This run uses the ASAP7 PDK with modified .lib files. The gates' delay, capacitance and power values were changed, so the results differ from those of the original ASAP7. The other PDK files (.lef, .gds, wire RC) are unchanged.

$ cat src/rtl/btn_mode_ctrl_pkg.sv
// Shared types for the front-panel button/mode controller.
//   btn_fsm_t  : press-handling state machine encoding
//   opr_mode_t : operation codes presented on MODE (0 = no operation)
//   BTN*_IDX   : default board button positions; button i selects mode i+1
package btn_mode_ctrl_pkg;

    typedef enum logic [1:0] {
        IDLE,
        QUALIFY,
        COMMIT,
        RELEASE_WAIT
    } btn_fsm_t;

    typedef enum logic [2:0] {
        RESET        = 3'd0,
        MUL          = 3'd1,
        LEADING_ONES = 3'd2,
        COUNT_ONES   = 3'd3,
        ADD          = 3'd4,
        SUB          = 3'd5
    } opr_mode_t;

    localparam int unsigned BTNC_IDX = 0;
    localparam int unsigned BTNU_IDX = 1;
    localparam int unsigned BTND_IDX = 2;
    localparam int unsigned BTNL_IDX = 3;
    localparam int unsigned BTNR_IDX = 4;

endpackage

$ cat src/rtl/btn_sync.sv
// Multi-flop synchroniser for the raw push-button vector.
//   CLOCK      : system clock
//   CPU_RESETN : asynchronous, active-high reset; clears every stage
//   din        : raw asynchronous buttons
//   dout       : buttons after SYNC_STAGES flops
module btn_sync #(
    parameter int unsigned N_BTN       = 5,
    parameter int unsigned SYNC_STAGES = 2
) (
    input  logic             CLOCK,
    input  logic             CPU_RESETN,
    input  logic [N_BTN-1:0] din,
    output logic [N_BTN-1:0] dout
);

    logic [SYNC_STAGES-1:0][N_BTN-1:0] stages;

    always_ff @(posedge CLOCK or posedge CPU_RESETN) begin
        if (CPU_RESETN) begin
            stages <= '0;
        end else begin
            stages <= {stages[SYNC_STAGES-2:0], din};
        end
    end

    assign dout = stages[SYNC_STAGES-1];

endmodule

$ cat src/rtl/btn_mode_ctrl.sv
// Button-driven operation-mode controller.
// Synchronises N_BTN buttons, optionally debounces them, picks the lowest
// pressed index and registers a new mode code plus a snapshot of SW once per
// physical press.
//   CLOCK        : system clock
//   CPU_RESETN   : asynchronous, active-high reset
//   SW           : switch operand, captured on commit
//   BTN          : raw buttons, active-high
//   MODE         : registered mode, 0 = no operation, button i -> i+1
//   OPERAND      : SW captured at commit
//   MODE_CHANGED : one-cycle pulse with the first cycle of new MODE/OPERAND
//   BUSY         : registered indication that a press is being handled
// Build option: define BTN_MODE_CTRL_DEBOUNCE_EN to enable the debounce
// counter (press and release each need DEBOUNCE_CYCLES stable cycles).
// Without it, a synchronised press commits at once and the first released
// cycle re-arms the controller.
module btn_mode_ctrl import btn_mode_ctrl_pkg::*; #(
    parameter int unsigned WIDTH           = 16,
    parameter int unsigned N_BTN           = 5,
    parameter int unsigned SYNC_STAGES     = 2,
    parameter int unsigned DEBOUNCE_CYCLES = 4,
    localparam int unsigned MODE_W         = $clog2(N_BTN + 1)
) (
    input  logic              CLOCK,
    input  logic              CPU_RESETN,
    input  logic [WIDTH-1:0]  SW,
    input  logic [N_BTN-1:0]  BTN,
    output logic [MODE_W-1:0] MODE,
    output logic [WIDTH-1:0]  OPERAND,
    output logic              MODE_CHANGED,
    output logic              BUSY
);

    localparam int unsigned IDX_W = (N_BTN > 1) ? $clog2(N_BTN) : 1;

    if (SYNC_STAGES < 2 || DEBOUNCE_CYCLES < 1) begin : g_param_check
        $error("btn_mode_ctrl: SYNC_STAGES must be >= 2 and DEBOUNCE_CYCLES >= 1");
    end

    logic [N_BTN-1:0] bs;
    logic [IDX_W-1:0] cand;
    logic [IDX_W-1:0] cand_q, cand_d;
    btn_fsm_t         state_q, state_d;

    logic [MODE_W-1:0] mode_d;
    logic [WIDTH-1:0]  operand_d;
    logic              changed_d;
    logic              busy_d;

    btn_sync #(
        .N_BTN      (N_BTN),
        .SYNC_STAGES(SYNC_STAGES)
    ) u_btn_sync (
        .CLOCK     (CLOCK),
        .CPU_RESETN(CPU_RESETN),
        .din       (BTN),
        .dout      (bs)
    );

    // Lowest set index wins; scanning downwards leaves the lowest one last.
    always_comb begin
        cand = '0;
        for (int i = N_BTN - 1; i >= 0; i--) begin
            if (bs[i]) begin
                cand = IDX_W'(i);
            end
        end
    end

`ifdef BTN_MODE_CTRL_DEBOUNCE_EN
    localparam int unsigned CNT_W = $clog2(DEBOUNCE_CYCLES + 1);

    logic [CNT_W-1:0] cnt_q, cnt_d;

    always_comb begin
        state_d = state_q;
        cand_d  = cand_q;
        cnt_d   = cnt_q;
        unique case (state_q)
            IDLE: begin
                if (bs != '0) begin
                    state_d = QUALIFY;
                    cand_d  = cand;
                    cnt_d   = CNT_W'(1);
                end
            end
            QUALIFY: begin
                // Any change of the winning button restarts the press from scratch.
                if (bs == '0 || cand != cand_q) begin
                    state_d = IDLE;
                    cnt_d   = '0;
                end else if (cnt_q == CNT_W'(DEBOUNCE_CYCLES)) begin
                    state_d = COMMIT;
                end else begin
                    cnt_d = cnt_q + 1'b1;
                end
            end
            COMMIT: begin
                state_d = RELEASE_WAIT;
                cnt_d   = '0;
            end
            RELEASE_WAIT: begin
                if (cnt_q == CNT_W'(DEBOUNCE_CYCLES)) begin
                    state_d = IDLE;
                    cnt_d   = '0;
                end else if (bs != '0) begin
                    cnt_d = '0;
                end else begin
                    cnt_d = cnt_q + 1'b1;
                end
            end
            default: begin
                state_d = IDLE;
                cnt_d   = '0;
            end
        endcase
    end

    always_ff @(posedge CLOCK or posedge CPU_RESETN) begin
        if (CPU_RESETN) begin
            cnt_q <= '0;
        end else begin
            cnt_q <= cnt_d;
        end
    end
`else
    always_comb begin
        state_d = state_q;
        cand_d  = cand_q;
        unique case (state_q)
            IDLE: begin
                if (bs != '0) begin
                    state_d = COMMIT;
                    cand_d  = cand;
                end
            end
            QUALIFY: begin
                state_d = IDLE;
            end
            COMMIT: begin
                state_d = RELEASE_WAIT;
            end
            RELEASE_WAIT: begin
                if (bs == '0) begin
                    state_d = IDLE;
                end
            end
            default: begin
                state_d = IDLE;
            end
        endcase
    end
`endif

    // Output decode; every output is registered below, so nothing from BTN/SW
    // reaches a port combinationally.
    always_comb begin
        mode_d    = MODE;
        operand_d = OPERAND;
        changed_d = 1'b0;
        busy_d    = (state_q != IDLE);
        if (state_q == COMMIT) begin
            mode_d    = MODE_W'(cand_q) + MODE_W'(1);
            operand_d = SW;
            changed_d = 1'b1;
        end
    end

    always_ff @(posedge CLOCK or posedge CPU_RESETN) begin
        if (CPU_RESETN) begin
            state_q      <= IDLE;
            cand_q       <= '0;
            MODE         <= MODE_W'(RESET);
            OPERAND      <= '0;
            MODE_CHANGED <= 1'b0;
            BUSY         <= 1'b0;
        end else begin
            state_q      <= state_d;
            cand_q       <= cand_d;
            MODE         <= mode_d;
            OPERAND      <= operand_d;
            MODE_CHANGED <= changed_d;
            BUSY         <= busy_d;
        end
    end

endmodule

$ cat config.mk
export PLATFORM = asap7
export DESIGN_NAME = btn_mode_ctrl
export DESIGN_NICKNAME = d
export VERILOG_FILES = /design/src/rtl/btn_mode_ctrl_pkg.sv /design/src/rtl/btn_sync.sv /design/src/rtl/btn_mode_ctrl.sv
export SDC_FILE = /design/constraint.sdc
export NUM_CORES = 1
export LEC_CHECK = 0
export ABC_AREA = 1
export BC_NLDM_LIB_FILES = /design/modified/asap7sc7p5t_AO_RVT_FF_nldm_211120.lib /design/modified/asap7sc7p5t_INVBUF_RVT_FF_nldm_220122.lib /design/modified/asap7sc7p5t_OA_RVT_FF_nldm_211120.lib /design/modified/asap7sc7p5t_SIMPLE_RVT_FF_nldm_211120.lib /design/modified/asap7sc7p5t_SEQ_RVT_FF_nldm_220123.lib
export BUFFER_PORTS_ARGS = -buffer_cell BUFx2_ASAP7_75t_R
export CAP_MARGIN = 20
export CELL_PAD_IN_SITES_DETAIL_PLACEMENT = 1
export CELL_PAD_IN_SITES_GLOBAL_PLACEMENT = 1
export CORE_MARGIN = 1.5
export CORE_UTILIZATION = 45
export CORNER = BC
export DETAILED_ROUTE_END_ITERATION = 6
export GPL_ROUTABILITY_DRIVEN = 0
export HOLD_SLACK_MARGIN = 15.0
export PLACE_DENSITY = 0.85
export SYNTH_ARGS = -nofsm -noshare
export SYNTH_HDL_FRONTEND = slang
export SYNTH_SLANG_ARGS = --single-unit
$ cat constraint.sdc
# times in ps, capacitances in fF
create_clock -name CLOCK -period 236 [get_ports CLOCK]
set_input_delay 23.6 -clock CLOCK [delete_from_list [all_inputs] [get_ports CLOCK]]
set_output_delay 23.6 -clock CLOCK [all_outputs]
set_load 10 [all_outputs]
$ cat asap7_excerpts/config.mk
# Some lines of asap7/config.mk
# The design's config.mk overrides what is set with ?=.
export DONT_USE_CELLS          = *x1p*_ASAP7* *xp*_ASAP7*
export DONT_USE_CELLS          += SDF* ICG*
export IO_PLACER_H             ?= M4
export IO_PLACER_V             ?= M5
export PLACE_DENSITY ?= 0.60
export MIN_ROUTING_LAYER       ?= M2
export MIN_CLK_ROUTING_LAYER   ?= M4
export MAX_ROUTING_LAYER       ?= M7
$ cat asap7_excerpts/tech.lef
# Some lines of asap7/lef/asap7_tech_1x_201209.lef
LAYER M2
  TYPE ROUTING ;
  DIRECTION HORIZONTAL ;
  WIDTH 0.018 ;
  PITCH 0.045 0.036 ;
END M2
LAYER M3
  TYPE ROUTING ;
  DIRECTION VERTICAL ;
  PITCH 0.036 ;
  WIDTH 0.018 ;
END M3
LAYER M4
  TYPE ROUTING ;
  DIRECTION HORIZONTAL ;
  PITCH 0.048 ;
  WIDTH 0.024 ;
END M4
LAYER M5
  TYPE ROUTING ;
  DIRECTION VERTICAL ;
  PITCH 0.048 ;
  WIDTH 0.024 ;
END M5
LAYER M6
  TYPE ROUTING ;
  DIRECTION HORIZONTAL ;
  PITCH 0.064 ;
  WIDTH 0.032 ;
END M6
LAYER M7
  TYPE ROUTING ;
  DIRECTION VERTICAL ;
  PITCH 0.064 ;
  WIDTH 0.032 ;
  TYPE ROUTING ;
  DIRECTION VERTICAL ;
END M7
# Some lines of asap7/lef/asap7sc7p5t_28_R_1x_220121a.lef
SITE asap7sc7p5t
  CLASS CORE ;
  SIZE 0.054 BY 0.270 ;
END asap7sc7p5t
$ cat asap7_excerpts/setRC.tcl
# Some lines of asap7/setRC.tcl
# Resistance in kohm and capacitance in fF, per um of wire. Final timing uses extracted values instead.
set_layer_rc -layer M2 -resistance 4.62311E-02 -capacitance 1.84542E-01
set_layer_rc -layer M3 -resistance 3.63251E-02 -capacitance 1.53955E-01
set_layer_rc -layer M4 -resistance 2.03083E-02 -capacitance 1.89434E-01
set_layer_rc -layer M5 -resistance 1.93005E-02 -capacitance 1.71593E-01
set_layer_rc -layer M6 -resistance 1.18619E-02 -capacitance 1.76146E-01
set_layer_rc -layer M7 -resistance 1.25311E-02 -capacitance 1.47030E-01
set_wire_rc -signal -resistance 3.23151E-02 -capacitance 1.73323E-01
set_wire_rc -clock -resistance 5.13971E-02 -capacitance 1.44549E-01
$ cat asap7_excerpts/modified/cells.lib
/* modified .lib: these are not the original PDK's values */
/* Excerpt of the modified library that the flow read. It holds, for a selection of cell families,
   the type with the most total area after synthesis of the first run. Some cells of the worst setup
   path after synthesis of the first run are included. Some of that path's arcs have their delay
   table, with only the index points near the path's slews and loads. Where several tables fit an
   arc's edges, the slowest sets its delay; tables that set no delay on this path are left out. The
   other tables are samples, cut to their first index points. All files have the units and
   conditions of the first. Other cells, attributes and tables are omitted. */
/* /design/modified/asap7sc7p5t_AO_RVT_FF_nldm_211120.lib (modified) */
library (asap7sc7p5t_AO_RVT_FF_nldm_211120) {
  delay_model : table_lookup;
  capacitive_load_unit (1,ff);
  leakage_power_unit : "1pW";
  time_unit : "1ps";
  voltage_unit : "1V";
  input_threshold_pct_fall : 50;
  input_threshold_pct_rise : 50;
  nom_voltage : 0.77;
  output_threshold_pct_fall : 50;
  output_threshold_pct_rise : 50;
  slew_lower_threshold_pct_fall : 10;
  slew_lower_threshold_pct_rise : 10;
  slew_upper_threshold_pct_fall : 90;
  slew_upper_threshold_pct_rise : 90;
  lu_table_template (delay_template_7x7_x1) {
    variable_1 : input_net_transition;
    variable_2 : total_output_net_capacitance;
  }
  power_lut_template (power_template_7x7_x1) {
    variable_1 : input_transition_time;
    variable_2 : total_output_net_capacitance;
  }
  cell (AO21x1_ASAP7_75t_R) {
    area : 0.08748;
    leakage_power () {
      value : 232.103;
    }
    pin (Y) {
      direction : output;
      function : "(A1 * A2) + (B)";
      timing () {
        related_pin : "B";
        timing_sense : positive_unate;
        timing_type : combinational;
        when : "(!A1 * A2)";
        cell_rise (delay_template_7x7_x1) {
          index_1 ("5, 10, 20");
          index_2 ("0.72, 1.44, 2.88");
          values ( \
            "11.5842, 13.975, 18.3631", \
            "13.2516, 15.611, 20.0128", \
            "15.6277, 18.0359, 22.4816" \
          );
        }
      }
      internal_power () {
        related_pin : "B";
        when : "(!A1 * !A2)";
        rise_power (power_template_7x7_x1) {
          index_1 ("5, 10");
          index_2 ("0.72, 1.44, 2.88");
          values ( \
            "0.145739, 0.152595, 0.158541", \
            "0.138741, 0.144383, 0.150537" \
          );
        }
      }
    }
    pin (A1) {
      direction : input;
      capacitance : 0.446406;
    }
    pin (A2) {
      direction : input;
      capacitance : 0.456605;
    }
    pin (B) {
      direction : input;
      capacitance : 0.456813;
    }
  }
}
/* /design/modified/asap7sc7p5t_INVBUF_RVT_FF_nldm_220122.lib (modified) */
library (asap7sc7p5t_INVBUF_RVT_FF_nldm_211120) {
  lu_table_template (delay_template_7x7_x1) {
    variable_1 : input_net_transition;
    variable_2 : total_output_net_capacitance;
  }
  cell (BUFx6f_ASAP7_75t_R) {
    area : 0.1458;
    leakage_power () {
      value : 495.767;
    }
    pin (Y) {
      direction : output;
      function : "A";
      timing () {
        related_pin : "A";
        timing_sense : positive_unate;
        timing_type : combinational;
        cell_rise (delay_template_7x7_x1) {
          index_1 ("5, 10, 20, 40");
          index_2 ("5.76, 11.52");
          values ( \
            "16.3554, 20.0861", \
            "18.3455, 22.0438", \
            "21.5901, 25.3044", \
            "26.0619, 29.8693" \
          );
        }
      }
    }
    pin (A) {
      direction : input;
      capacitance : 0.906549;
    }
  }
  cell (INVx1_ASAP7_75t_R) {
    area : 0.04374;
    leakage_power () {
      value : 91.3254;
    }
    pin (Y) {
      direction : output;
      function : "!A";
    }
    pin (A) {
      direction : input;
      capacitance : 0.519624;
    }
  }
  cell (INVx4_ASAP7_75t_R) {
    area : 0.08748;
    pin (Y) {
      direction : output;
      function : "!A";
      timing () {
        related_pin : "A";
        timing_sense : negative_unate;
        timing_type : combinational;
        cell_rise (delay_template_7x7_x1) {
          index_1 ("20, 40");
          index_2 ("2.88, 5.76");
          values ( \
            "10.2916, 13.9718", \
            "13.6385, 18.5004" \
          );
        }
      }
    }
    pin (A) {
      direction : input;
      capacitance : 1.97091;
    }
  }
}
/* /design/modified/asap7sc7p5t_OA_RVT_FF_nldm_211120.lib (modified) */
library (asap7sc7p5t_OA_RVT_FF_nldm_211120) {
  lu_table_template (delay_template_7x7_x1) {
    variable_1 : input_net_transition;
    variable_2 : total_output_net_capacitance;
  }
  cell (OA21x2_ASAP7_75t_R) {
    area : 0.10206;
    leakage_power () {
      value : 236.786;
    }
    pin (Y) {
      direction : output;
      function : "(A1 * B) + (A2 * B)";
      timing () {
        related_pin : "A1";
        timing_sense : positive_unate;
        timing_type : combinational;
        cell_rise (delay_template_7x7_x1) {
          index_1 ("5, 10, 20");
          index_2 ("1.44, 2.88");
          values ( \
            "26.6684, 30.9833", \
            "29.1603, 33.4762", \
            "33.9379, 38.2094" \
          );
        }
      }
    }
    pin (A1) {
      direction : input;
      capacitance : 0.457584;
    }
    pin (A2) {
      direction : input;
      capacitance : 0.479883;
    }
    pin (B) {
      direction : input;
      capacitance : 0.470878;
    }
  }
}
/* /design/modified/asap7sc7p5t_SIMPLE_RVT_FF_nldm_211120.lib (modified) */
library (asap7sc7p5t_SIMPLE_RVT_FF_nldm_250407) {
  lu_table_template (delay_template_7x7) {
    variable_1 : input_net_transition;
    variable_2 : total_output_net_capacitance;
  }
  power_lut_template (power_template_7x7) {
    variable_1 : input_transition_time;
    variable_2 : total_output_net_capacitance;
  }
  cell (AND3x1_ASAP7_75t_R) {
    area : 0.08748;
    cell_leakage_power : 83.827;
    leakage_power () {
      value : 83.827;
    }
    pin (Y) {
      direction : output;
      function : "(A * B * C)";
      timing () {
        related_pin : "A";
        timing_sense : positive_unate;
        timing_type : combinational;
        cell_rise (delay_template_7x7) {
          index_1 ("5, 10, 20");
          index_2 ("0.72, 1.44, 2.88");
          values ( \
            "15.8741, 18.454, 22.8594", \
            "17.1396, 19.7052, 24.1037", \
            "19.6481, 22.2272, 26.6396" \
          );
        }
      }
      internal_power () {
        related_pin : "C";
        rise_power (power_template_7x7) {
          index_1 ("5, 10");
          index_2 ("0.72, 1.44");
          values ( \
            "0.358504, 0.368239", \
            "0.347933, 0.357563" \
          );
        }
      }
    }
    pin (A) {
      direction : input;
      capacitance : 0.601056;
    }
    pin (B) {
      direction : input;
      capacitance : 0.563451;
    }
    pin (C) {
      direction : input;
      capacitance : 0.593784;
    }
  }
  cell (MAJx2_ASAP7_75t_R) {
    area : 0.13122;
    cell_leakage_power : 180.041;
    leakage_power () {
      value : 180.041;
    }
    pin (Y) {
      direction : output;
      function : "(A * B) + (A * C) + (B * C)";
      timing () {
        related_pin : "A";
        timing_sense : positive_unate;
        timing_type : combinational;
        cell_rise (delay_template_7x7) {
          index_1 ("5, 10, 20");
          index_2 ("1.44, 2.88");
          values ( \
            "18.2529, 21.0769", \
            "19.8393, 22.6589", \
            "22.9774, 25.7886" \
          );
        }
      }
    }
    pin (A) {
      direction : input;
      capacitance : 0.52147;
    }
    pin (B) {
      direction : input;
      capacitance : 0.988053;
    }
    pin (C) {
      direction : input;
      capacitance : 0.850877;
    }
  }
  cell (NAND2x1_ASAP7_75t_R) {
    area : 0.08748;
    cell_leakage_power : 165.032;
    leakage_power () {
      value : 165.032;
    }
    pin (Y) {
      direction : output;
      function : "(!A) + (!B)";
      timing () {
        related_pin : "A";
        timing_sense : negative_unate;
        timing_type : combinational;
        cell_rise (delay_template_7x7) {
          index_1 ("5, 10");
          index_2 ("0.72, 1.44, 2.88");
          values ( \
            "8.99573, 11.3184, 15.8332", \
            "10.897, 13.2335, 17.7791" \
          );
        }
      }
    }
    pin (A) {
      direction : input;
      capacitance : 1.04661;
    }
    pin (B) {
      direction : input;
      capacitance : 1.04813;
    }
  }
  cell (NOR2x1_ASAP7_75t_R) {
    area : 0.08748;
    cell_leakage_power : 79.3601;
    leakage_power () {
      value : 79.3601;
    }
    pin (Y) {
      direction : output;
      function : "(!A * !B)";
      timing () {
        related_pin : "A";
        timing_sense : negative_unate;
        timing_type : combinational;
        cell_rise (delay_template_7x7) {
          index_1 ("5, 10");
          index_2 ("0.72, 1.44, 2.88");
          values ( \
            "8.9924, 11.496, 16.3928", \
            "10.6076, 13.1912, 18.1125" \
          );
        }
      }
    }
    pin (A) {
      direction : input;
      capacitance : 1.12212;
    }
    pin (B) {
      direction : input;
      capacitance : 1.13732;
    }
  }
  cell (TIEHIx1_ASAP7_75t_R) {
    area : 0.04374;
    cell_leakage_power : 1.23673;
    leakage_power () {
      value : 1.23673;
    }
    pin (H) {
      direction : output;
      function : "1";
    }
  }
  cell (XNOR2x2_ASAP7_75t_R) {
    area : 0.16038;
    cell_leakage_power : 297.924;
    leakage_power () {
      value : 297.924;
    }
    pin (Y) {
      direction : output;
      function : "(A * B) + (!A * !B)";
      timing () {
        related_pin : "A";
        timing_sense : non_unate;
        timing_type : combinational;
        cell_rise (delay_template_7x7) {
          index_1 ("5, 10");
          index_2 ("1.44, 2.88");
          values ( \
            "20.1132, 22.3126", \
            "21.234, 23.4386" \
          );
        }
      }
    }
    pin (A) {
      direction : input;
      capacitance : 0.876614;
    }
    pin (B) {
      direction : input;
      capacitance : 0.821615;
    }
  }
}
/* /design/modified/asap7sc7p5t_SEQ_RVT_FF_nldm_220123.lib (modified) */
library (asap7sc7p5t_SEQ_RVT_FF_nldm_220123) {
  lu_table_template (delay_template_7x7) {
    variable_1 : input_net_transition;
    variable_2 : total_output_net_capacitance;
  }
  power_lut_template (passive_power_template_7x1) {
    variable_1 : input_transition_time;
  }
  cell (DFFASRHQNx1_ASAP7_75t_R) {
    area : 0.37908;
    leakage_power () {
      value : 282.193;
    }
    pin (QN) {
      direction : output;
      function : "IQN";
      timing () {
        related_pin : "CLK";
        timing_sense : non_unate;
        timing_type : rising_edge;
        cell_fall (delay_template_7x7) {
          index_1 ("5, 10");
          index_2 ("2.88, 5.76");
          values ( \
            "57.0431, 68.7957", \
            "58.9193, 70.6684" \
          );
        }
      }
    }
    pin (CLK) {
      direction : input;
      capacitance : 0.422648;
      internal_power () {
        when : "(!D * !RESETN * !SETN * !QN)";
        rise_power (passive_power_template_7x1) {
          index_1 ("5, 10");
          values ( \
            "0.317775, 0.313177" \
          );
        }
      }
    }
    pin (D) {
      direction : input;
      capacitance : 0.52368;
    }
    pin (RESETN) {
      direction : input;
      capacitance : 0.674444;
    }
    pin (SETN) {
      direction : input;
      capacitance : 0.978146;
    }
    ff (IQN,IQNN) {
      clear : "!SETN";
      clocked_on : "CLK";
      next_state : "!D";
      preset : "!RESETN";
    }
  }
}
The following results are with the modified .lib, not the original.
### Word-level counts from Yosys, hierarchy flattened

Index checks and enable logic that the tools add are counted.

* bits in registers: 36
* input bits: 23
* output and inout port bits: 21
* word-level logic and storage cells: 29

* add/sub/neg operators: 1
* equality and inequality tests: 5
* mux-type cells: 9
* reductions and logical operators: 6

Operator list (count)
* $mux 3: 5
* $pmux 2 s4: 1
* $logic_not 5->1: 1
* $reduce_bool 5->1: 1
* $eq 2x2->1 const B: 2
* $mux 2: 2
* $ne 2x2->1 const B: 2
* $reduce_and 2->1: 2
* $add 3x1->3 const B: 1
* $eq 2x1->1 const B: 1
* $logic_not 2->1: 1
* $reduce_bool 2->1: 1
* $mux 1: 1

### Depth between registers and ports, before layout

Gate-level depths: netlist of the first run.

* depth after elaboration: 5
* mapped depth: 5
* mapped depth without buffers: 5

### By module

Synthesis of the first run repeated with hierarchy kept, for this count alone.

* cell total of the unflattened synthesis: 153
* area, all modules: 22.905 um^2

Modules (own cells, without submodules)
* btn_mode_ctrl: times used 1, cells an instance 126, area each 17.904 um^2, seq. area each 9.856 um^2
* btn_sync: times used 1, cells an instance 27, area each 5.001 um^2, seq. area each 3.791 um^2

### Worst setup path before layout of the first run

OpenSTA, ideal clock, no wires.

* kind: reg2reg
* from: register state_q[1]
* to: register OPERAND[0]
* setup time: 18.1 ps
* arrival: 140.1 ps
* data required time: 217.9 ps
* slack: 77.7 ps
* cell stages (with the launch flop): 6
* buffers on the path: 2
* period minus slack after synthesis: 158.3 ps
* path through: DFFASRHQNx1 -> INVx4 -> BUFx4f -> BUFx6f -> AND3x1 -> AO21x1

* word-level cells in the longest chain between the ends: 1

Ends and longest elaborated chain
* from (decl): line btn_mode_ctrl.sv:43 `btn_fsm_t state_q, state_d;`
* from (signal assigned): line btn_mode_ctrl.sv:178 `state_q <= state_d;`
* $eq 2x2->1: line btn_mode_ctrl.sv:162 `if (state_q == COMMIT) begin`
* to (signal assigned): line btn_mode_ctrl.sv:181 `OPERAND <= operand_d;`
* to (decl): line btn_mode_ctrl.sv:29 `output logic [WIDTH-1:0] OPERAND,`

No other way between the ends.
A chain may end at the register's enable or synchronous reset.

### Final worst setup path of the first run

* from: register state_q[1]
* to: register MODE[2]

* word-level cells in the longest chain between the ends: 1

Ends and longest elaborated chain
* $eq 2x2->1: line btn_mode_ctrl.sv:162
* to (signal assigned): line btn_mode_ctrl.sv:173 `MODE <= MODE_W'(RESET);`
* to (signal assigned): line btn_mode_ctrl.sv:180 `MODE <= mode_d;`
* to (decl): line btn_mode_ctrl.sv:28 `output logic [MODE_W-1:0] MODE,`

No other way between the ends.

### The excerpt's cells in the synthesized netlist of the first run

Instances and area
* DFFASRHQNx1: count 36, area of all instances 13.647 um^2
* AO21x1: count 19, area of all instances 1.662 um^2
* AND3x1: count 18, area of all instances 1.575 um^2
* INVx1: count 36, area of all instances 1.575 um^2
* BUFx6f: count 3, area of all instances 0.437 um^2
* NAND2x1: count 3, area of all instances 0.262 um^2
* NOR2x1: count 2, area of all instances 0.175 um^2
* XNOR2x2: count 1, area of all instances 0.160 um^2
* MAJx2: count 1, area of all instances 0.131 um^2
* OA21x2: count 1, area of all instances 0.102 um^2
* INVx4: count 1, area of all instances 0.087 um^2
* TIEHIx1: count 1, area of all instances 0.044 um^2
* types not in the excerpt (9): count 18, area of all instances 2.056 um^2
* total: count 140, area of all instances 21.914 um^2

### Cell delays on the worst setup path before layout of the first run

OpenSTA, ideal clock, no wires.

* kind: reg2reg
* clock arrival at the launching flip-flop: 0.0 ps

Arc by arc
* DFFASRHQNx1: timing arc CLK to QN, edge in and out rise to fall, input slew 0.0 ps, fanout 2, load capacitance 3.02 fF, arc delay 55.7 ps, output arrival 55.7 ps
* INVx4: timing arc A to Y, edge in and out fall to rise, input slew 33.5 ps, fanout 2, load capacitance 2.89 fF, arc delay 12.6 ps, output arrival 68.3 ps
* BUFx4f: timing arc A to Y, edge in and out rise to rise, input slew 15.0 ps, fanout 10, load capacitance 6.31 fF, arc delay 22.7 ps, output arrival 91.0 ps
* BUFx6f: timing arc A to Y, edge in and out rise to rise, input slew 16.2 ps, fanout 10, load capacitance 6.11 fF, arc delay 20.6 ps, output arrival 111.6 ps
* AND3x1: timing arc A to Y, edge in and out rise to rise, input slew 12.3 ps, fanout 1, load capacitance 0.45 fF, arc delay 16.8 ps, output arrival 128.3 ps
* AO21x1: timing arc B to Y, edge in and out rise to rise, input slew 7.6 ps, fanout 1, load capacitance 0.52 fF, arc delay 11.8 ps, output arrival 140.1 ps

* arrival: 140.1 ps
* data required time: 217.9 ps
* slack: 77.7 ps

The following results are with the modified .lib, not the original.
==> results.yml, run 1 <==
power:
  power.density_nw_per_um2: 32290
  leakage_nw: 25.48
  peakVddDrop_mv: 5.832
clock_tree:
  clkTransAtPathRegs_ps: 29
  clock_tree.buffer_depth: 2
  insertion_delay_ps: 47
  cts_tree: "done"
  cts.sinks: 36
  htreeDepth: 2
  ctsResizeCount: 0
  cts_root_buf: "BUFx2"
  numCtsBuffers: 5
synthesis:
  synth_comb_area_leader: "compound AO/OA/AOI/OAI gates"
  synth_compound_area_share_pct: 12.44
  synthTopCellsByArea: "DFFASRHQNx1 (62%), AO21x1 (7.6%), AND3x1 (7.2%)"
  synth_seq_area_share_pct: 62.28
  synthXorXnorAreaFrac_pct: 0.7319
  avgSynthCellArea_um2: 0.1565
  ys.warnings.count: 1
  synth_top_area_share_pct: 62.28
  synthCells: 140
  synth_cell_type_count: 21
  synth-simple-area-share_pct: 12.18
  synth_fa_ha_area_share_pct: 0.5988
  synth_common_cells: "DFFASRHQNx1 (36), INVx1 (36), AO21x1 (19)"
  syn_area_um2: 21.91
  ys_ff_latch: 36
  synth.largest_area_cell: "DFFASRHQNx1"
  yosys_most_used_dff: "DFFASRHQNx1"
  synth-async-reset-ratio_pct: 100.0
global_routing:
  grt_max_degree: 37
  track_usage_pct: 7.402
  grt_overflow: 0
  grt_pass1_vias: 1790
  grt_first_pass_wirelength_um: 905
sta:
  hold_violations: 0
  fin_crit_ps: 186.9
  rsz0062_at_grt: "false"
  fmax_ghz: 5.351
  relSlewSlack_pct: 70.84
  setup_viol: 0
  fin_tns_setup_ps: 0
  skew_ps: 3.601
  period_share_pct: 79.19
  holdWs_ps: 17.27
  slew_viol_final: 0
  worstMarginPinSlew_ps: 93.32
die:
  start_util_pct: 46.61
  fp.dieH_um: 9.978
  io_pins: 44
  die_w_um: 9.978
  coreArea_um2: 47.02
  fp.dieArea_um2: 99.56
  placementRows: 25
setup_path:
  rr_startpoint: "state_q[1]"
  path_class: "flop to flop"
  endpoint_kind: "flop"
  cp-start-kind: "flop"
  path_max_fanout: 21
  worstPathArrival_ps: 219
  setup.worst_path.start: "state_q[1]"
  r2r_setup_slack_ps: 49
  worstPathRequired_ps: 268
routing:
  drtIter0Drc: 38
  dr.pass1.iters: 2
  viasPerCell: 5.505
  drc: 0
  vias: 1767
  ant_nets: 0
  wl_per_cell_um: 1.804
  routed_wl_um: 579
final_layout:
  nets: 293
  n_antenna_cell: 0
  synthToLayoutAreaGrowth_pct: 44.71
  fin_util_pct: 67.44
  drive_gt1_share_pct: 42.44
place:
  hpwl_um: 328.9
  io_buffer_count: 43
run:
  maxCapViolations: 0
run_status:
  outcome: "finished clean"
worst_hold_path:
  hold_path_class: "input port to asynchronous set/reset pin"
==> per-stage QoR <==
| stage | setup slack [ps] | instances | power [W] | area, um^2 |
|---|---|---|---|---|
| final | 49.11 | 321 | 0.001024 | 31.71 |
| after global routing | 45.43 | 321 | 0.001056 | 31.71 |
| after CTS | 59.74 | 320 | 0.001017 | 31.64 |
| after detailed placement | 63.79 | 264 | 0.0009070 | 27.45 |
| after global placement | 67.97 | 264 | 0.0008951 | 27.45 |
| after floorplan | 77.73 | 175 | 0.0008432 | 23.44 |
==> worst max-delay path: stages (launching register included) <==
cell and delay, ps:
DFFASRHQNx1 67, INVx4 25, NAND2x2 43, AND2x2 20, AO21x1 12
==> final timing paths <==
path,endpoint,cells after the start
max reg2reg,MODE[2],4
max,MODE[2],4
min reg2reg,u_btn_sync.dout[3],1
min in group CLOCK,u_btn_sync.stages[1],4
max in group asynchronous,state_q[1],4
min,u_btn_sync.stages[3],4
==> layer usage <==
metal	wire (um)	GRT usage (%)	up-vias
M1	-	-	646
M2	195	13.30	994
M3	310	16.60	105
M4	52	3.388	22
M5	21	2.494	0
M6	0	0	0
M7	0	0	-
==> sequential cells by signal, summed over array words and instances (netlist names) <==
register,cells
u_btn_sync.dout,5
u_btn_sync.stages,5
cand_q,3
BUSY,1
state_q,2
MODE,3
OPERAND,16
MODE_CHANGED,1
==> power by group <==
group | internal [W] | switching (W)
logic | 0.000180 | 0.000390
registers | 0.000314 | 0.0000374
clock network | 0.0000323 | 0.0000704
total | 0.000526 | 0.000498
==> placed cells by master (no fill, tap or decap) <==
cell         instances
NOR2x1               2
BUFx3                2
NAND3x1              1
AO21x1              19
AND3x1              18
OA21x2               1
AO31x2               1
TIEHIx1             36
AND2x2               4
AOI21x1              5
INVx4                3
MAJx2                1
INVx2                2
INVx1               36
XNOR2x2              1
BUFx2               97
DFFASRHQNx1         36
BUFx6f               1
NAND2x2              1
NAND2x1              3
AO22x2               1
==> kinds of logic (layout without fill, tap and decap cells) <==
| logic type | Yosys count | after routing |
|---|---|---|
| AND/OR/NAND/NOR | 29 | 29 |
| XOR/XNOR | 1 | 1 |
| buffers and inverters | 45 | 141 |
| AO/OA/AOI/OAI | 27 | 27 |
| flip-flops | 36 | 36 |
| adder cells (fa/ha/maj) | 1 | 1 |
| other | 1 | 36 |
==> final cells by class <==
class,count,area (um^2)
Tap cell,50,1.458
Sequential cell,36,13.65
Timing Repair Buffer,94,6.882
Tie cell,36,1.575
Multi-Input combinational cell,58,5.686
Fill cell,377,15.31
Clock inverter,2,0.1750
Inverter,39,1.779
Clock buffer,6,0.5103
==> repair_timing <==
item / CTS / global route
hold endpoints to repair: 57 / 1
hold buffers: 48 / 1
setup buffers: 0 / 0
Power figures use the tool's default switching activity.
==> inputs of run 2 (changes only) <==
--- a/config.mk
+++ b/config.mk
@@ -12,12 +12,12 @@
 export CELL_PAD_IN_SITES_DETAIL_PLACEMENT = 1
 export CELL_PAD_IN_SITES_GLOBAL_PLACEMENT = 1
 export CORE_MARGIN = 1.5
-export CORE_UTILIZATION = 45
+export CORE_UTILIZATION = 42
 export CORNER = BC
 export DETAILED_ROUTE_END_ITERATION = 6
 export GPL_ROUTABILITY_DRIVEN = 0
 export HOLD_SLACK_MARGIN = 15.0
-export PLACE_DENSITY = 0.85
+export PLACE_DENSITY = 0.8
 export SYNTH_ARGS = -nofsm -noshare
 export SYNTH_HDL_FRONTEND = slang
 export SYNTH_SLANG_ARGS = --single-unit
==> constraint.sdc (replaced) <==
# times in ps, capacitances in fF
create_clock -name CLOCK -period 190 [get_ports CLOCK]
set_input_delay 19 -clock CLOCK [delete_from_list [all_inputs] [get_ports CLOCK]]
set_output_delay 19 -clock CLOCK [all_outputs]
set_load 10 [all_outputs]
The following results are with the modified .lib, not the original.
==> run 2 against run 1 <==
- non-clock buffer count increased by 6
- largest power group unchanged
- via count is 2.0% higher
- largest cell class unchanged
- critical path depth decreased by 1
- sequential share of layout area is 1.1 points lower
- sequential power increased by 25%
- final cell count rose by 2.5%
- clock-buffer cell count grew 2
- routed wire length fell by 0.69%
- combinational power is 24% higher
- fmax grew 6.0%
- core utilization down 3.0 points
- clock power up 53%
==> results.yml, run 2 (synthesis gave the netlist of run 1 again) <==
final_layout:
  nets: 299
  drive_gt1_share_pct: 43.68
  largest_register_ffs: 16
  regMostFlops: "OPERAND"
  most-common-layout-cells: "BUFx2 (102), DFFASRHQNx1 (36), TIEHIx1 (36), INVx1 (36), AO21x1 (19)"
  layout_commonest_cell: "BUFx2"
  n_antenna_cell: 0
  synthToLayoutAreaGrowth_pct: 48.37
  fin_util_pct: 64.49
die:
  die_w_um: 10.22
  coreArea_um2: 50.42
  fp.dieH_um: 10.22
  placementRows: 26
  io_pins: 44
  fp.dieArea_um2: 104.5
  start_util_pct: 43.46
worst_hold_path:
  min_path_cells: 5
  hold_path_class: "input port to flop"
routing:
  vias: 1802
  drtIter0Drc: 41
  drc: 0
  dr.pass1.iters: 4
  ant_nets: 0
  routed_wl_um: 575
  viasPerCell: 5.477
  wl_per_cell_um: 1.748
sta:
  period_share_pct: 92.81
  fmax_ghz: 5.671
  slew_viol_final: 0
  worstMarginPinSlew_ps: 85.95
  setup_viol: 0
  hold_violations: 0
  holdWs_ps: 22.64
  fin_crit_ps: 176.3
  relSlewSlack_pct: 73.14
  skew_ps: 3.911
  rsz0062_at_grt: "false"
  fin_tns_setup_ps: 0
clock_tree:
  cts.sinks: 36
  ctsResizeCount: 0
  clkTransAtPathRegs_ps: 29
  cts_setup_buffers: 0
  clock_tree.buffer_depth: 2
  insertion_delay_ps: 46
  numCtsBuffers: 5
  cts_tree: "done"
  cts_root_buf: "BUFx2"
  htreeDepth: 2
power:
  leakage_nw: 26.61
  peakVddDrop_mv: 6.880
  power.density_nw_per_um2: 40010
setup_path:
  path_class: "flop to flop"
  path_max_fanout: 21
  worstPathRequired_ps: 221
  worstPathArrival_ps: 207
  cp-start-kind: "flop"
  endpoint_kind: "flop"
  ff2ff_path_depth: 3
place:
  hpwl_um: 317.9
  io_buffer_count: 43
global_routing:
  grt_overflow: 0
  grt_first_pass_wirelength_um: 901
  grt_max_degree: 37
  track_usage_pct: 7.093
  grt_pass1_vias: 1828
run:
  maxCapViolations: 0
run_status:
  outcome: "finished clean"
[run 2: path summary, 6_finish.rpt]
kind                                   endpoint                  from  slack [ps]
min in group asynchronous  u_btn_sync.stages[4]            CPU_RESETN          28
hold reg to reg              u_btn_sync.dout[1]  u_btn_sync.stages[1]          39
setup / recovery                        MODE[1]            state_q[1]          14
max in group asynchronous               MODE[1]            CPU_RESETN         137
setup reg to reg                        MODE[1]            state_q[1]          14
hold / removal                       OPERAND[5]                 SW[5]          23
[run 2: repair_timing]
action / 4_1_cts / 5_1_grt
hold buffers: 54 / 0
setup endpoints to repair: 0 / 0
endpoints found under the hold margin: 57 / 0
[run 2: critical path: stages (launching register included)]
cell	delay, ps
DFFASRHQNx1	65
INVx4	24
NAND2x2	38
AO22x2	31
[run 2: stage by stage]
step	power, W	instance area (um^2)	instances	worst slack (ps)
after global routing	0.001340	32.51	329	8.270
after floorplan	0.001047	23.44	175	31.73
after detailed placement	0.001126	27.60	267	22.01
final	0.001301	32.51	329	13.66
after CTS	0.001292	32.51	329	15.80
after global placement	0.001119	27.60	267	24.07
[run 2: layer usage]
layer  routed length, um  up-vias  share of wire [%]  track usage (%)
M4                    65       23                 11            3.861
M7                     0        -                  0                0
M3                   294      121                 51            15.22
M1                     -      658                  -                -
M6                     0        0                  0                0
M5                    23        0                4.0            2.186
M2                   191     1000                 33            13.22
[run 2: power breakdown]
part	internal, W	switching [W]
logic	0.000228	0.000479
clock network	0.0000714	0.0000861
registers	0.000389	0.0000475
[run 2: cell type report]
type / count / area (um^2)
clock buffers: 8 / 0.9769
tie cells: 36 / 1.575
repair buffers: 100 / 7.334
fillers: 417 / 17.90
inverters: 39 / 1.779
flip-flops and latches: 36 / 13.65
well taps: 52 / 1.516
multi-input cells: 58 / 5.686
==> inputs of run 3 (changes only) <==
--- a/config.mk
+++ b/config.mk
@@ -16,6 +16,7 @@
 export CORNER = BC
 export DETAILED_ROUTE_END_ITERATION = 6
 export GPL_ROUTABILITY_DRIVEN = 0
+export GPL_TIMING_DRIVEN = 0
 export HOLD_SLACK_MARGIN = 15.0
 export PLACE_DENSITY = 0.8
 export SYNTH_ARGS = -nofsm -noshare
==> constraint.sdc (replaced) <==
# times in ps, capacitances in fF
create_clock -name CLOCK -period 190 [get_ports CLOCK]
set_input_delay 0 -clock CLOCK [delete_from_list [all_inputs] [get_ports CLOCK]]
set_output_delay 0 -clock CLOCK [all_outputs]
set_load 10 [all_outputs]
The following results are with the modified .lib, not the original.
==> run 3 against run 2 <==
- register-to-register slack got worse by 7 ps
- final cell count rose by 7.6%
- hold slack got worse by 5.6 ps
- routed wire length rose by 8.3%
- fmax fell by 4.0%
- die area did not move
- critical path depth rose by 3
- global-route usage rose by 0.60 points
==> results.yml, run 3 (synthesis gave the netlist of run 1 again) <==
sta:
  setup_viol: 0
  skew_ps: 3.301
  period_share_pct: 96.72
  slew_viol_final: 0
  hold_violations: 0
  relSlewSlack_pct: 27.72
  fmax_ghz: 5.441
  rsz0062_at_grt: "false"
  worstMarginPinSlew_ps: 231.3
  fin_crit_ps: 183.8
  fin_tns_setup_ps: 0
die:
  fp.dieH_um: 10.22
  die_w_um: 10.22
  fp.dieArea_um2: 104.5
  coreArea_um2: 50.42
  io_pins: 44
  placementRows: 26
  start_util_pct: 43.46
final_layout:
  regMostFlops: "OPERAND"
  layout_commonest_cell: "BUFx2"
  largest_register_ffs: 16
  nets: 324
  drive_gt1_share_pct: 48.34
  most-common-layout-cells: "BUFx2 (123), DFFASRHQNx1 (36), TIEHIx1 (36), INVx1 (36), AO21x1 (19)"
  final_area_um2: 34.53
  synthToLayoutAreaGrowth_pct: 57.55
  n_antenna_cell: 0
  fin_cells: 354
worst_hold_path:
  hold_path_class: "input port to flop"
  hold_end: "OPERAND[11]"
  min_from: "SW[11]"
  min_path_cells: 6
setup_path:
  cpPeakStageDelay_ps: 64
  ff2ff_path_depth: 6
  critPathSlowestCell: "DFFASRHQNx1"
  path_cells: "INVx4 -> BUFx6f -> BUFx6f -> AND3x1 -> BUFx2 -> AO21x1"
  rr_startpoint: "state_q[1]"
  cp_common_cell: "BUFx6f"
  r2r_setup_slack_ps: 6
  cp-start-kind: "flop"
  path_class: "flop to flop"
  path_max_fanout: 10
  worstPathArrival_ps: 215
  endpoint_kind: "flop"
  worstPathRequired_ps: 222
  r2r-end: "OPERAND[3]"
run_status:
  outcome: "finished clean"
clock_tree:
  clkTransAtPathRegs_ps: 32
  cts_root_buf: "BUFx2"
  cts_tree: "done"
  cts.sinks: 36
  numCtsBuffers: 5
  htreeDepth: 2
  clock_tree.buffer_depth: 2
  insertion_delay_ps: 46
routing:
  top_layer: "M5"
  viasPerCell: 5.282
  m2Wirelength_um: 205
  drc: 0
  drtIter0Drc: 37
  dr.pass1.iters: 3
  vias: 1870
  m3_length_um: 332
  m4_length_um: 62
  routed_wl_um: 623
  wl_per_cell_um: 1.760
  ant_nets: 0
power:
  peakVddDrop_mv: 7.079
  leakage_nw: 30.39
  combinationalPowerShare_pct: 57.2
  p_int_w: 0.0007152
  clock_power_share_pct: 10.9
  switching_share_pct: 47.22
  seqPwrFrac_pct: 31.9
  power.density_nw_per_um2: 39250
  power_switching_w: 0.0006399
global_routing:
  grt_overflow: 0
  grt_pass1_vias: 1900
  grt_first_pass_wirelength_um: 967
  grt_max_degree: 37
  track_usage_pct: 7.696
run:
  maxCapViolations: 0
place:
  hpwl_um: 315.4
  dpl-instance-area_um2: 28.10
  io_buffer_count: 43
  post-place-cells: 270
-- run 3: changes by cell type in the layout (fill, tap and decap cells not counted) --
cell / change
INVx3: +1
BUFx2: +21
BUFx3: -1
INVx4: +1
BUFx6f: +2
BUFx4f: +1
-- run 3: power by group through the flow --
stage                     Clock (W)  Combinational (W)  Sequential, W
after floorplan                   0           0.000616       0.000432
after global placement            0           0.000711       0.000435
after detailed placement          0           0.000716       0.000439
after CTS                  0.000148           0.000755       0.000430
after global routing       0.000158           0.000804       0.000437
final                      0.000148           0.000775       0.000432
-- run 3: timing repair --
item,4_1_cts,5_1_grt
endpoints found under the hold margin,57,1
resized for setup,0,1
setup buffers,0,1
hold buffers,74,1
endpoints found under the setup margin,0,7
-- run 3: area by class of cell --
cell class              count  area [um^2]
tie cells                  36        1.575
plain buffers               6       0.7873
repair buffers            119        8.690
flip-flops and latches     36        13.65
fillers                   421        15.89
clock inverters             2       0.1604
multi-input cells          58        5.686
inverters                  39        1.779
well taps                  52        1.516
clock buffers               6       0.6853
-- run 3: how the worst max path moves through the flow --
stage | depth (start not counted) | slack [ps] | startpoint | endpoint
after CTS | 6 | 4 | state_q[1] | OPERAND[3]
after floorplan | 5 | 32 | state_q[1] | OPERAND[0]
final | 6 | 6 | state_q[1] | OPERAND[3]
after detailed placement | 5 | 24 | state_q[1] | OPERAND[2]
after global placement | 5 | 25 | state_q[1] | OPERAND[4]
after global routing | 6 | 4 | state_q[1] | OPERAND[3]
-- run 3: per-layer routing --
layer	up-vias	GRT usage [%]
M7	-	0
M6	0	0
M5	0	2.228
M4	25	3.782
M3	109	17.36
M2	1028	13.84
M1	708	-
-- run 3: stage by stage --
| stage | util, % | total power [W] | setup WS (ps) | hold slack [ps] |
|---|---|---|---|---|
| floorplan | - | 0.001047 | 31.73 | -12.17 |
| global placement | 55.73 | 0.001146 | 25.40 | 1.758 |
| detailed placement | 55.73 | 0.001155 | 24.13 | 1.957 |
| CTS | 68.10 | 0.001334 | 4.053 | 16.43 |
| global route | 68.48 | 0.001398 | 3.882 | 15.51 |
| finish | 68.48 | 0.001355 | 6.225 | 17.03 |
-- run 3: critical path: cells and delay by family (launching register included) --
| kind | cells | cell delay (ps) |
|---|---|---|
| buf+inv | 4 | 72 |
| flops | 1 | 64 |
| simple gates | 1 | 18 |
| compound gates | 1 | 12 |
